<file path="config.mk">
export PLATFORM = asap7
export DESIGN_NAME = pipemem_stage
export DESIGN_NICKNAME = d
export VERILOG_FILES = /design/src/rtl/pipe_pkg.sv /design/src/rtl/pipemwreg.sv /design/src/rtl/pipemem_stage.sv
export SDC_FILE = /design/constraint.sdc
export NUM_CORES = 1
export LEC_CHECK = 0
export BUFFER_PORTS_ARGS = -buffer_cell BUFx2_ASAP7_75t_R
export CELL_PAD_IN_SITES_DETAIL_PLACEMENT = 0
export CELL_PAD_IN_SITES_GLOBAL_PLACEMENT = 1
export CORE_MARGIN = 1
export CORE_UTILIZATION = 32
export CORNER = BC
export DETAILED_ROUTE_END_ITERATION = 8
export PLACE_DENSITY = 0.75
export SETUP_SLACK_MARGIN = 10.0
export SYNTH_ARGS = -nofsm -noshare
export SYNTH_HDL_FRONTEND = slang
export SYNTH_HIERARCHICAL = 1
export SYNTH_MINIMUM_KEEP_SIZE = 0
export SYNTH_SLANG_ARGS = --single-unit
</file>
<file path="constraint.sdc">
# times in ps, capacitances in fF
create_clock -name clock -period 170 [get_ports clock]
set_input_delay 8.5 -clock clock [delete_from_list [all_inputs] [get_ports clock]]
set_output_delay 8.5 -clock clock [all_outputs]
set_load 5 [all_outputs]
</file>
<file path="src/rtl/pipe_pkg.sv">
// Shared definitions for the pipeline MEM stage.
//   DW          : data / address width
//   RW          : register-number width
//   mem_state_e : MEM-stage handshake FSM encoding (IDLE=0, WAIT=1)
package pipe_pkg;

    localparam int DW = 32;
    localparam int RW = 5;

    // Wide enough for any MAX_WAIT in 1..255
    localparam int CNT_W = 8;

    typedef enum logic {
        ST_IDLE = 1'b0,
        ST_WAIT = 1'b1
    } mem_state_e;

endpackage

</file>
<file path="src/rtl/pipemwreg.sv">
// MEM/WB pipeline register.
// load_i=1 captures the instruction leaving MEM. load_i=0 inserts a bubble:
// the write enables clear and the data fields hold their previous values.
//   clock, resetn : clock and async active-low reset
//   load_i        : capture (1) or bubble (0)
//   *_i           : next MEM/WB contents
//   *_o           : MEM/WB register outputs toward writeback
module pipemwreg
    import pipe_pkg::*;
#(
    parameter int DW = pipe_pkg::DW,
    parameter int RW = pipe_pkg::RW
) (
    input  logic          clock,
    input  logic          resetn,
    input  logic          load_i,
    input  logic          wreg_i,
    input  logic          m2reg_i,
    input  logic [DW-1:0] mo_i,
    input  logic [DW-1:0] alu_i,
    input  logic [RW-1:0] rn_i,
    output logic          wreg_o,
    output logic          m2reg_o,
    output logic [DW-1:0] mo_o,
    output logic [DW-1:0] alu_o,
    output logic [RW-1:0] rn_o
);

    logic          wreg_q, m2reg_q;
    logic [DW-1:0] mo_q, alu_q;
    logic [RW-1:0] rn_q;

    always_ff @(posedge clock or negedge resetn) begin
        if (!resetn) begin
            wreg_q  <= 1'b0;
            m2reg_q <= 1'b0;
            mo_q    <= '0;
            alu_q   <= '0;
            rn_q    <= '0;
        end else if (load_i) begin
            wreg_q  <= wreg_i;
            m2reg_q <= m2reg_i;
            mo_q    <= mo_i;
            alu_q   <= alu_i;
            rn_q    <= rn_i;
        end else begin
            // Bubble: nothing is written back, data fields keep their value
            wreg_q  <= 1'b0;
            m2reg_q <= 1'b0;
        end
    end

    assign wreg_o  = wreg_q;
    assign m2reg_o = m2reg_q;
    assign mo_o    = mo_q;
    assign alu_o   = alu_q;
    assign rn_o    = rn_q;

endmodule

</file>
<file path="src/rtl/pipemem_stage.sv">
// MEM stage: issues data-memory accesses with a req/ack handshake, stalls
// the upstream pipeline while an access is outstanding, aborts an access
// after MAX_WAIT wait cycles without ack, and owns the MEM/WB register.
//
// state | meaning
// ------+-------------------------------------------------------------
// IDLE  | no access outstanding; a memop issues req combinationally
// WAIT  | access outstanding, cnt_q counts wait cycles since issue
//
// Ports:
//   clock, resetn                  : clock, async active-low reset
//   mwreg, mm2reg, mwmem, malu, mb, mrn : EX/MEM register inputs
//   dmem_req/we/addr/wdata         : data-memory request side
//   dmem_ack, dmem_rdata           : data-memory response side
//   mstall                         : freeze upstream stages this cycle
//   merr                           : one-cycle pulse on timeout abort
//   wwreg, wm2reg, wmo, walu, wrn  : MEM/WB register outputs
module pipemem_stage
    import pipe_pkg::*;
#(
    parameter int DW       = pipe_pkg::DW,
    parameter int RW       = pipe_pkg::RW,
    parameter int MAX_WAIT = 15
) (
    input  logic          clock,
    input  logic          resetn,
    input  logic          mwreg,
    input  logic          mm2reg,
    input  logic          mwmem,
    input  logic [DW-1:0] malu,
    input  logic [DW-1:0] mb,
    input  logic [RW-1:0] mrn,
    output logic          dmem_req,
    output logic          dmem_we,
    output logic [DW-1:0] dmem_addr,
    output logic [DW-1:0] dmem_wdata,
    input  logic          dmem_ack,
    input  logic [DW-1:0] dmem_rdata,
    output logic          mstall,
    output logic          merr,
    output logic          wwreg,
    output logic          wm2reg,
    output logic [DW-1:0] wmo,
    output logic [DW-1:0] walu,
    output logic [RW-1:0] wrn
);

    localparam logic [CNT_W-1:0] CNT_MAX = CNT_W'(MAX_WAIT);

    mem_state_e        state_q, state_d;
    logic [CNT_W-1:0]  cnt_q, cnt_d;
    logic              merr_q;

    logic              memop;
    logic              done;
    logic              abort;
    logic              wb_load;
    logic [DW-1:0]     wb_mo;

    assign memop = mm2reg | mwmem;

    // Request is gated by resetn so it drops the instant reset asserts,
    // even while the frozen EX/MEM still presents a memory instruction.
    assign dmem_req   = resetn & (((state_q == ST_IDLE) & memop) | (state_q == ST_WAIT));
    assign dmem_we    = mwmem & ~mm2reg;
    assign dmem_addr  = malu;
    assign dmem_wdata = mb;

    assign done   = dmem_req & dmem_ack;
    assign abort  = (state_q == ST_WAIT) & (cnt_q == CNT_MAX) & ~dmem_ack;
    assign mstall = dmem_req & ~dmem_ack & ~abort;

    always_comb begin
        state_d = state_q;
        cnt_d   = cnt_q;
        unique case (state_q)
            ST_IDLE: begin
                if (memop && !dmem_ack) begin
                    state_d = ST_WAIT;
                    cnt_d   = CNT_W'(1);
                end
            end
            ST_WAIT: begin
                if (dmem_ack || abort) begin
                    state_d = ST_IDLE;
                    cnt_d   = '0;
                end else begin
                    cnt_d = cnt_q + CNT_W'(1);
                end
            end
            default: begin
                state_d = ST_IDLE;
                cnt_d   = '0;
            end
        endcase
    end

    always_ff @(posedge clock or negedge resetn) begin
        if (!resetn) begin
            state_q <= ST_IDLE;
            cnt_q   <= '0;
            merr_q  <= 1'b0;
        end else begin
            state_q <= state_d;
            cnt_q   <= cnt_d;
            merr_q  <= abort;
        end
    end

    assign merr = merr_q;

    // Retire into MEM/WB when there is nothing to wait for or the access
    // just completed; stalls and aborts both become bubbles.
    assign wb_load = ~memop | done;
    assign wb_mo   = mm2reg ? dmem_rdata : '0;

    pipemwreg #(
        .DW (DW),
        .RW (RW)
    ) u_mwreg (
        .clock   (clock),
        .resetn  (resetn),
        .load_i  (wb_load),
        .wreg_i  (mwreg),
        .m2reg_i (mm2reg),
        .mo_i    (wb_mo),
        .alu_i   (malu),
        .rn_i    (mrn),
        .wreg_o  (wwreg),
        .m2reg_o (wm2reg),
        .mo_o    (wmo),
        .alu_o   (walu),
        .rn_o    (wrn)
    );

endmodule

</file>
<file path="asap7_excerpts/config.mk">
# Some lines of asap7/config.mk
# A value set with ?= is a default, which the design's own settings replace.
export DONT_USE_CELLS          = *x1p*_ASAP7* *xp*_ASAP7*
export DONT_USE_CELLS          += SDF* ICG*
export MIN_ROUTING_LAYER       ?= M2
export MIN_CLK_ROUTING_LAYER   ?= M4
export MAX_ROUTING_LAYER       ?= M7
</file>
<file path="asap7_excerpts/tech.lef">
# Some lines of asap7/lef/asap7_tech_1x_201209.lef
LAYER M1
  TYPE ROUTING ;
  DIRECTION VERTICAL ;
  PITCH 0.036 ;
  WIDTH 0.018 ;
END M1
LAYER M2
  TYPE ROUTING ;
  DIRECTION HORIZONTAL ;
  WIDTH 0.018 ;
  PITCH 0.045 0.036 ;
END M2
LAYER M3
  TYPE ROUTING ;
  DIRECTION VERTICAL ;
  PITCH 0.036 ;
  WIDTH 0.018 ;
END M3
LAYER M4
  TYPE ROUTING ;
  DIRECTION HORIZONTAL ;
  PITCH 0.048 ;
  WIDTH 0.024 ;
END M4
LAYER M5
  TYPE ROUTING ;
  DIRECTION VERTICAL ;
  PITCH 0.048 ;
  WIDTH 0.024 ;
END M5
LAYER M6
  TYPE ROUTING ;
  DIRECTION HORIZONTAL ;
  PITCH 0.064 ;
  WIDTH 0.032 ;
END M6
LAYER M7
  TYPE ROUTING ;
  DIRECTION VERTICAL ;
  PITCH 0.064 ;
  WIDTH 0.032 ;
  TYPE ROUTING ;
  DIRECTION VERTICAL ;
END M7
# Some lines of asap7/lef/asap7sc7p5t_28_R_1x_220121a.lef
SITE asap7sc7p5t
  CLASS CORE ;
  SIZE 0.054 BY 0.270 ;
END asap7sc7p5t
</file>
<file path="asap7_excerpts/setRC.tcl">
# Some lines of asap7/setRC.tcl
# kohm/um and fF/um, for estimates until the routed wires are extracted.
set_layer_rc -layer M2 -resistance 4.62311E-02 -capacitance 1.84542E-01
set_layer_rc -layer M3 -resistance 3.63251E-02 -capacitance 1.53955E-01
set_layer_rc -layer M4 -resistance 2.03083E-02 -capacitance 1.89434E-01
set_layer_rc -layer M5 -resistance 1.93005E-02 -capacitance 1.71593E-01
set_layer_rc -layer M6 -resistance 1.18619E-02 -capacitance 1.76146E-01
set_layer_rc -layer M7 -resistance 1.25311E-02 -capacitance 1.47030E-01
set_wire_rc -signal -resistance 3.23151E-02 -capacitance 1.73323E-01
set_wire_rc -clock -resistance 5.13971E-02 -capacitance 1.44549E-01
</file>
<file path="asap7_excerpts/cells.lib">
/* Parts of the Liberty data used for synthesis and timing (excerpt, values as in the source).
   Cells: for some kinds of gate, the type with the most total area after synthesis (run 1). It also
   covers part of the worst setup path after layout (run 1). Delay tables are given for some arcs of
   that path, cut to the rows and columns near its slews and loads. Further tables are examples,
   with their first few index points only. Units and nominal conditions, the same in each file, are
   given once. Everything else is left out. */
/* asap7/lib/NLDM/asap7sc7p5t_AO_RVT_FF_nldm_211120.lib.gz */
library (asap7sc7p5t_AO_RVT_FF_nldm_211120) {
  delay_model : table_lookup;
  capacitive_load_unit (1,ff);
  leakage_power_unit : "1pW";
  time_unit : "1ps";
  voltage_unit : "1V";
  nom_temperature : 0;
  nom_voltage : 0.77;
  operating_conditions (PVT_0P77V_0C) {
    process : 1;
    temperature : 0;
    voltage : 0.77;
  }
  power_lut_template (power_template_7x7_x1) {
    variable_1 : input_transition_time;
    variable_2 : total_output_net_capacitance;
  }
  cell (AO21x1_ASAP7_75t_R) {
    area : 0.08748;
    leakage_power () {
      value : 82.0151;
    }
    pin (Y) {
      direction : output;
      function : "(A1 * A2) + (B)";
      internal_power () {
        related_pin : "B";
        when : "(!A1 * !A2)";
        rise_power (power_template_7x7_x1) {
          index_1 ("5, 10");
          index_2 ("0.72, 1.44");
          values ( \
            "0.124563, 0.130423", \
            "0.118582, 0.123404" \
          );
        }
      }
    }
    pin (A1) {
      direction : input;
      capacitance : 0.620008;
    }
    pin (A2) {
      direction : input;
      capacitance : 0.634173;
    }
    pin (B) {
      direction : input;
      capacitance : 0.634463;
    }
  }
}
/* asap7/lib/NLDM/asap7sc7p5t_INVBUF_RVT_FF_nldm_220122.lib.gz */
library (asap7sc7p5t_INVBUF_RVT_FF_nldm_211120) {
  lu_table_template (delay_template_7x7_x1) {
    variable_1 : input_net_transition;
    variable_2 : total_output_net_capacitance;
  }
  cell (BUFx3_ASAP7_75t_R) {
    area : 0.08748;
    pin (Y) {
      direction : output;
      function : "A";
      timing () {
        related_pin : "A";
        timing_sense : positive_unate;
        timing_type : combinational;
        cell_fall (delay_template_7x7_x1) {
          index_1 ("5, 10");
          index_2 ("2.88, 5.76");
          values ( \
            "13.7857, 16.5021", \
            "15.4008, 18.1104" \
          );
        }
      }
    }
    pin (A) {
      direction : input;
      capacitance : 0.693513;
    }
  }
}
/* asap7/lib/NLDM/asap7sc7p5t_SIMPLE_RVT_FF_nldm_211120.lib.gz */
library (asap7sc7p5t_SIMPLE_RVT_FF_nldm_250407) {
  lu_table_template (delay_template_7x7) {
    variable_1 : input_net_transition;
    variable_2 : total_output_net_capacitance;
  }
  cell (AND3x1_ASAP7_75t_R) {
    area : 0.08748;
    pin (Y) {
      direction : output;
      function : "(A * B * C)";
      timing () {
        related_pin : "C";
        timing_sense : positive_unate;
        timing_type : combinational;
        cell_fall (delay_template_7x7) {
          index_1 ("10, 20");
          index_2 ("0.72, 1.44");
          values ( \
            "13.1027, 15.0537", \
            "15.9746, 17.9579" \
          );
        }
      }
    }
    pin (A) {
      direction : input;
      capacitance : 0.653322;
    }
    pin (B) {
      direction : input;
      capacitance : 0.612447;
    }
    pin (C) {
      direction : input;
      capacitance : 0.645417;
    }
  }
  cell (NOR2x1_ASAP7_75t_R) {
    area : 0.08748;
    cell_leakage_power : 45.8729;
    leakage_power () {
      value : 45.8729;
    }
    pin (Y) {
      direction : output;
      function : "(!A * !B)";
    }
    pin (A) {
      direction : input;
      capacitance : 1.08944;
    }
    pin (B) {
      direction : input;
      capacitance : 1.10419;
    }
  }
  cell (OR4x1_ASAP7_75t_R) {
    area : 0.10206;
    pin (Y) {
      direction : output;
      function : "(A) + (B) + (C) + (D)";
      timing () {
        related_pin : "A";
        timing_sense : positive_unate;
        timing_type : combinational;
        cell_fall (delay_template_7x7) {
          index_1 ("5, 10, 20");
          index_2 ("1.44, 2.88, 5.76");
          values ( \
            "24.5747, 29.284, 37.2037", \
            "25.6279, 30.3266, 38.2458", \
            "28.3186, 33.0125, 40.9382" \
          );
        }
      }
    }
    pin (A) {
      direction : input;
      capacitance : 0.65693;
    }
    pin (B) {
      direction : input;
      capacitance : 0.613645;
    }
    pin (C) {
      direction : input;
      capacitance : 0.612334;
    }
    pin (D) {
      direction : input;
      capacitance : 0.630443;
    }
  }
  cell (OR4x2_ASAP7_75t_R) {
    area : 0.11664;
    pin (Y) {
      direction : output;
      function : "(A) + (B) + (C) + (D)";
      timing () {
        related_pin : "D";
        timing_sense : positive_unate;
        timing_type : combinational;
        cell_fall (delay_template_7x7) {
          index_1 ("5, 10, 20");
          index_2 ("1.44, 2.88, 5.76");
          values ( \
            "31.6042, 34.883, 40.1276", \
            "32.4115, 35.6892, 40.9294", \
            "33.878, 37.1541, 42.398" \
          );
        }
      }
    }
    pin (A) {
      direction : input;
      capacitance : 0.656953;
    }
    pin (B) {
      direction : input;
      capacitance : 0.61397;
    }
    pin (C) {
      direction : input;
      capacitance : 0.611683;
    }
    pin (D) {
      direction : input;
      capacitance : 0.629715;
    }
  }
}
/* asap7/lib/NLDM/asap7sc7p5t_SEQ_RVT_FF_nldm_220123.lib */
library (asap7sc7p5t_SEQ_RVT_FF_nldm_220123) {
  lu_table_template (delay_template_7x7) {
    variable_1 : input_net_transition;
    variable_2 : total_output_net_capacitance;
  }
  power_lut_template (passive_power_template_7x1) {
    variable_1 : input_transition_time;
  }
  cell (DFFASRHQNx1_ASAP7_75t_R) {
    area : 0.37908;
    leakage_power () {
      value : 190.671;
    }
    pin (QN) {
      direction : output;
      function : "IQN";
      timing () {
        related_pin : "CLK";
        timing_sense : non_unate;
        timing_type : rising_edge;
        cell_fall (delay_template_7x7) {
          index_1 ("10, 20");
          index_2 ("0.72, 1.44, 2.88");
          values ( \
            "38.0546, 41.9779, 48.2945", \
            "40.8568, 44.7739, 51.0991" \
          );
        }
      }
    }
    pin (CLK) {
      direction : input;
      capacitance : 0.503152;
      internal_power () {
        when : "(!D * !RESETN * !SETN * !QN)";
        rise_power (passive_power_template_7x1) {
          index_1 ("5, 10");
          values ( \
            "0.3345, 0.32966" \
          );
        }
      }
    }
    pin (D) {
      direction : input;
      capacitance : 0.623429;
    }
    pin (RESETN) {
      direction : input;
      capacitance : 0.802909;
    }
    pin (SETN) {
      direction : input;
      capacitance : 1.16446;
    }
    ff (IQN,IQNN) {
      clear : "!SETN";
      clocked_on : "CLK";
      next_state : "!D";
      preset : "!RESETN";
    }
  }
}
</file>
Use of the excerpt's cells after synthesis (run 1)
instances and area
  library cell      number  area (µm²)
  DFFASRHQNx1       81      30.705
  AO21x1            69      6.036
  NOR2x1            69      6.036
  BUFx3             12      1.050
  AND3x1            4       0.350
  OR4x2             2       0.233
  OR4x1             1       0.102
  other types (18)  220     16.184
  all cells         458     60.697

Slew, load and delay along the final worst setup path (run 1)
Extracted parasitics: loads include the wires, and delays are computed at the effective capacitance, not at the whole load.

launch
  path kind = reg2out
  launch clock arrival = 47.3 ps

arc by arc
  library cell  pins       edge in and out  input wire delay (ps)  input transition (ps)  fanout  load capacitance (fF)  cell delay (ps)  output arrival (ps)
  DFFASRHQNx1   CLK to QN  rise to fall     0.0                    18.5                   2       1.53                   44.7             92.0
  OR4x2         D to Y     fall to fall     0.1                    19.6                   2       1.70                   34.4             126.5
  OR4x1         A to Y     fall to fall     0.2                    12.6                   2       1.70                   27.1             153.8
  AND3x1        C to Y     fall to fall     0.2                    15.3                   1       0.80                   14.8             168.8
  BUFx3         A to Y     fall to fall     0.1                    8.4                    1       5.35                   16.9             185.8

end of the path
  arrival = 186.3 ps
  required time = 161.5 ps
  slack = -24.8 ps

==> results of run 1 <==
## power by group through the flow
stage | combinational (mW) | clock (mW) | sequential (mW)
2_1_floorplan | 0.463 | 0 | 0.699
3_3_place_gp | 0.582 | 0 | 0.702
3_5_place_dp | 0.585 | 0 | 0.702
4_1_cts | 0.690 | 0.458 | 0.688
5_1_grt | 0.734 | 0.480 | 0.692
6_report | 0.705 | 0.449 | 0.688
## layer usage
| metal | global-route usage | vias up |
|---|---|---|
| M7 | 0 | - |
| M6 | 0.001030 | 0 |
| M5 | 0.03106 | 8 |
| M4 | 0.03578 | 147 |
| M3 | 0.1366 | 285 |
| M2 | 0.1394 | 2628 |
| M1 | - | 2022 |
## registers in the layout (all words and copies together) (netlist names)
name             count
state_q              1
u_mwreg/m2reg_o      1
merr                 1
u_mwreg/rn_o         5
cnt_q                8
u_mwreg/wreg_o       1
u_mwreg/mo_o        32
u_mwreg/alu_o       32
## through the flow
step | instances | worst slack (ps)
2_1_floorplan | 537 | -14.30
3_3_place_gp | 752 | 2.112
3_5_place_dp | 752 | -0.2298
4_1_cts | 928 | -29.43
5_1_grt | 955 | -33.30
6_report | 955 | -24.82
## cells in the mapped netlist, types with 3 or more instances
cell         count
BUFx12f          4
OA211x2          3
BUFx3           12
AND3x1           4
INVx1           77
NOR2x1          69
AO21x1          69
DFFASRHQNx1     81
BUFx2           69
NAND2x1          4
OAI21x1          8
AND2x2          36
OA21x2           5
## cell families after synthesis
| logic type | count (synthesis) | synth area share |
|---|---|---|
| buffers and inverters | 163 | 0.1754 |
| and+or+nand+nor | 123 | 0.1806 |
| AOI/OAI and AO/OA | 89 | 0.1367 |
| DFF | 81 | 0.5059 |
| other | 2 | 0.001441 |
## worst max-delay path, stage by stage, from the launching register on
cell	delay, ps
DFFASRHQNx1	45
OR4x2	34
OR4x1	27
AND3x1	15
BUFx3	17
## what timing repair did
| item | 4_1_cts | 5_1_grt |
|---|---|---|
| hold endpoints to repair | 154 | 96 |
| hold buffers | 155 | 25 |
| cloned | 0 | 0 |
| setup endpoints to repair | 5 | 10 |
| pin swaps | 5 | 6 |
| setup buffers | 5 | 3 |
| gates resized for setup | 3 | 3 |
## layout make-up
cell class	instances	area [µm²]
Inverter	77	3.383
Multi-Input combinational cell	212	19.33
Timing Repair Buffer	388	29.16
Sequential cell	81	30.71
Tie cell	81	3.543
Fill cell	956	94.51
Clock inverter	4	0.3208
Clock buffer	12	1.298
Tap cell	100	2.916
## how the worst max path moves through the flow
stage	cells after the start	slack (ps)	end
final	4	-25	mstall
after detailed placement	4	-0.2	cnt_q[2]$_DFFE_PN0P_
after floorplan	4	-14	cnt_q[2]$_DFFE_PN0P_
after CTS	4	-29	mstall
after global placement	4	2	cnt_q[2]$_DFFE_PN0P_
after global routing	4	-33	mstall
==> results_dict.tcl, run 1 <==
set metrics [dict create \
    p_clk_frac 0.244 \
    grt_max_degree 84 \
    grt_usage 0.06972 \
    rsz0062_at_grt "true" \
    yosysTopAreaCell "DFFASRHQNx1" \
    die-area_um2 248.8 \
    arrival_ps 186 \
    drcViolationCount 0 \
    endpoint_kind "primary output" \
    fin_crit_sh 1.146 \
    grt_pass1_vias 5001 \
    start_util 0.3278 \
    finalMaxSlewViolations 0 \
    drv_cap 0 \
    ant_nets 0 \
    drt_first_pass_iters 3 \
    power-per-cell-area_nw_per_um2 20310 \
    area_growth_pct 49.36 \
    vdd_drop_max_v 0.005856 \
    via_per_inst 5.330 \
    final_common_cell "BUFx2" \
    fmax_ghz 5.133 \
    portBuffers 181 \
    worstPathRequired_ps 162 \
    setup_tns_ps -44.07 \
    period_needed_ps 194.8 \
    cts_tree "built" \
    power_frac_comb 0.383 \
    hold_viol_final 0 \
    cts_max_level 3 \
    dpl.hpwl_um 992.1 \
    cts.sinks 81 \
    fin_nets 957 \
    final_cell_mix "BUFx2, DFFASRHQNx1, TIEHIx1, INVx1, NOR2x1" \
    m3_length_um 652 \
    synthTopCellsByArea "DFFASRHQNx1, AO21x1, NOR2x1, BUFx2, INVx1" \
    relSlewSlack 0.6812 \
    synth_seq_cells 81 \
    r2r_end "cnt_q[6]$_DFFE_PN0P_" \
    p_switching_uw 690.4 \
    insertion_delay_ps 48 \
    syn_avg_cell_area_um2 0.1325 \
    min_path_type "input port to async pin" \
    drt-total-wl_um 1438 \
    wl_m2_um 521 \
    startpoint_type "flip-flop" \
    cts-root-buf "BUFx4" \
    power_leakage_nw 43.92 \
    drive_gt1_frac 0.5368 \
    synth_cell_type_count 25 \
    crit_type "flip-flop to primary output" \
    grt_pass1_wl_um 2264 \
    final_area_um2 90.66 \
    async_flop_share 1.000 \
    setup_viol 7 \
    post_drt_wl_per_cell_um 1.506 \
    final_util 0.4896 \
    core_region_area_um2 185.2 \
    dpl_cell_area_um2 75.10 \
    syn_inst 458 \
    clk_path_buf_depth 2 \
    yosysWarnings 33 \
    pin_count 246 \
    yosysSeqAreaShare 0.5059 \
    path_clk_slew_ps 20 \
    violations "setup timing" \
    fin_worst_skew_ps 3.050 \
    gp_routability_congestion 0.5394 \
    r2r_slack_ps -11 \
    yosys.area.top_type_share 0.5059 \
    overflow 0 \
    top_layer_used "M6" \
    die_h_um 15.77 \
    r2r_start "cnt_q[0]$_DFFE_PN0P_" \
    crit_path_max_fanout 2 \
    first_iter_violations 107 \
    antenna_cells 0 \
    swShare 0.3750 \
    whs_ps 1.754 \
    power_mw 1.841 \
    synthFlopType "DFFASRHQNx1" \
    reg2reg_depth 6 \
    die_x_um 15.77 \
    tightest_slew_ps 102.0 \
    internal_power_mw 1.151 \
    numCtsBuffers 9 \
    fp-row-count 50 \
    vias 5090 \
    dr_wl_m4_um 162 \
    synth_area_um2 60.70 \
    status "finished, violations left" \
    cp-startpoint "cnt_q[0]$_DFFE_PN0P_" \
    setup_slack_ps -24.82 \
    power_frac_seq 0.374 \
]
Power figures use the tool's default switching activity.
==> run 2: changes to the inputs <==
==> constraint.sdc (replaced) <==
# times in ps, capacitances in fF
create_clock -name clock -period 170 [get_ports clock]
set_input_delay 17 -clock clock [delete_from_list [all_inputs] [get_ports clock]]
set_output_delay 17 -clock clock [all_outputs]
set_load 5 [all_outputs]
==> run 2 against run 1 <==
Net effect: the run still ends with setup timing unresolved; global-route usage is 0.36 points lower; flip-flop and latch count did not move; non-clock buffer count fell by 63; power fell by 1.9%; clock skew grew 0.39 ps; cell count is 6.6% lower; critical path depth stayed put; register-to-register slack improved by 5 ps; core utilization down 2.4 points; setup slack worse by 9.0 ps; via count is 5.9% lower; largest power group is now sequential cells.
==> results_dict.tcl, run 2 (synthesized netlist as in run 1, its figures left out) <==
set metrics [dict create \
    antenna_cells 0 \
    numCtsBuffers 9 \
    drt-total-wl_um 1357 \
    relSlewSlack 0.6405 \
    setup_slack_ps -33.84 \
    endpoint_kind "primary output" \
    power_mw 1.805 \
    dr_wl_m4_um 164 \
    via_per_inst 5.370 \
    violations "setup timing" \
    fin_worst_skew_ps 3.437 \
    fin_nets 894 \
    insertion_delay_ps 48 \
    grt_usage 0.06613 \
    grt_max_degree 80 \
    clk_path_buf_depth 2 \
    grt_use_m4 0.02926 \
    fmax_ghz 4.906 \
    final_cell_mix "BUFx2, DFFASRHQNx1, TIEHIx1, INVx1, NOR2x1" \
    portBuffers 181 \
    min_path_type "input port to flip-flop" \
    area_growth_pct 41.94 \
    first_iter_violations 91 \
    status "finished, violations left" \
    drt_first_pass_iters 4 \
    cts_tree "built" \
    cts-root-buf "BUFx4" \
    power_frac_comb 0.360 \
    grt_pass1_wl_um 2136 \
    setup_tns_ps -44.34 \
    power_leakage_nw 40.89 \
    m3_length_um 598 \
    crit_type "flip-flop to primary output" \
    grt_pass1_vias 4620 \
    grtUsagem2 0.1405 \
    start_util 0.3278 \
    p_switching_uw 671.8 \
    p_clk_frac 0.259 \
    drcViolationCount 0 \
    path_clk_slew_ps 19 \
    vdd_drop_max_v 0.005926 \
    die_h_um 15.77 \
    tightest_slew_ps 115.0 \
    startpoint_type "flip-flop" \
    vias 4790 \
    power-per-cell-area_nw_per_um2 20950 \
    drv_cap 0 \
    final_common_cell "BUFx2" \
    worstPathRequired_ps 153 \
    swShare 0.3721 \
    period_needed_ps 203.8 \
    die_x_um 15.77 \
    overflow 0 \
    wl_m2_um 498 \
    finalMaxSlewViolations 0 \
    rsz0062_at_grt "true" \
    gp_routability_congestion 0.5398 \
    power_frac_seq 0.381 \
    post_drt_wl_per_cell_um 1.521 \
    placed_cells 756 \
    cts.sinks 81 \
    hold_viol_final 0 \
    fin_crit_sh 1.199 \
    crit_path_max_fanout 3 \
    m3_usage 0.1241 \
    drive_gt1_frac 0.4987 \
    fp-row-count 50 \
    die-area_um2 248.8 \
    ant_nets 0 \
    busiest_layer "M2" \
    final_cells 892 \
    internal_power_mw 1.133 \
    setup_viol 6 \
    core_region_area_um2 185.2 \
    pin_count 246 \
    dpl.hpwl_um 996.7 \
    cts_max_level 3 \
    arrival_ps 187 \
]
run 2: cell count changes in the layout (fill, tap and decap cells not counted):
cell	delta
BUFx2	-66
INVx4	-1
INVx5	+1
INVx1	+1
INVx3	-1
AND2x2	+1
BUFx3	+3
INVx2	-1
BUFx8	+1
AND2x4	-1
run 2: worst max-delay path, cell delays in order (launching register included):
cell and delay [ps]:
DFFASRHQNx1 45, OR4x2 36, OR4x1 27, AND3x1 14
BUFx3 16
run 2: layer usage:
metal	vias up	share of wire
M1	1896	-
M2	2452	0.37
M3	290	0.44
M4	144	0.12
M5	8	0.070
M6	0	0
M7	-	0
run 2: repair_timing:
item | in CTS | in global routing
endpoints found under the setup margin | 5 | 10
pin swaps | 4 | 5
setup buffers | 3 | 3
hold buffers | 112 | 3
endpoints found under the hold margin | 74 | 3
gates resized for setup | 2 | 1
gates cloned | 0 | 0
run 2: cell type report:
| cell class | count | area [µm²] |
|---|---|---|
| well taps | 100 | 2.916 |
| tie cells | 81 | 3.543 |
| multi-input cells | 212 | 19.27 |
| repair buffers | 325 | 24.61 |
| clock buffers | 13 | 1.473 |
| clock inverters | 3 | 0.2624 |
| fillers | 968 | 99.01 |
| inverters | 77 | 3.368 |
| flip-flops and latches | 81 | 30.71 |
run 2: power groups by stage:
stage          clock, mW  sequential, mW  combinational, mW
2_1_floorplan          0           0.699              0.463
4_1_cts            0.479           0.688              0.649
6_report           0.468           0.688              0.649
3_5_place_dp           0           0.702              0.590
5_1_grt            0.500           0.692              0.677
3_3_place_gp           0           0.702              0.587
run 2: path summary, 6_finish.rpt:
| path | end | cells after the start | slack, ps | from |
|---|---|---|---|---|
| hold reg to reg | u_mwreg/mo_o[28]$_DFFE_PN0P_ | 2 | 49 | u_mwreg/mo_o[28]$_DFFE_PN0P_ |
| min in group asynchronous | state_q$_DFF_PN0_ | 4 | 4 | resetn |
| setup / recovery | mstall | 4 | -34 | cnt_q[3]$_DFFE_PN0P_ |
| max in group asynchronous | u_mwreg/mo_o[15]$_DFFE_PN0P_ | 3 | 125 | resetn |
| setup reg to reg | cnt_q[2]$_DFFE_PN0P_ | 5 | -6 | cnt_q[3]$_DFFE_PN0P_ |
| hold / removal | u_mwreg/mo_o[20]$_DFFE_PN0P_ | 4 | 3 | dmem_rdata[20] |
run 2: metrics by stage:
step	cell area (µm²)	setup WS [ps]	util	hold WS, ps
2_1_floorplan	64.15	-14.30	-	0.09650
3_3_place_gp	75.51	1.542	0.4078	22.63
3_5_place_dp	75.51	-0.2120	0.4078	23.51
4_1_cts	85.70	-42.12	0.4628	0.3537
5_1_grt	86.15	-41.21	0.4653	0.1209
6_report	86.15	-33.84	0.4653	3.103
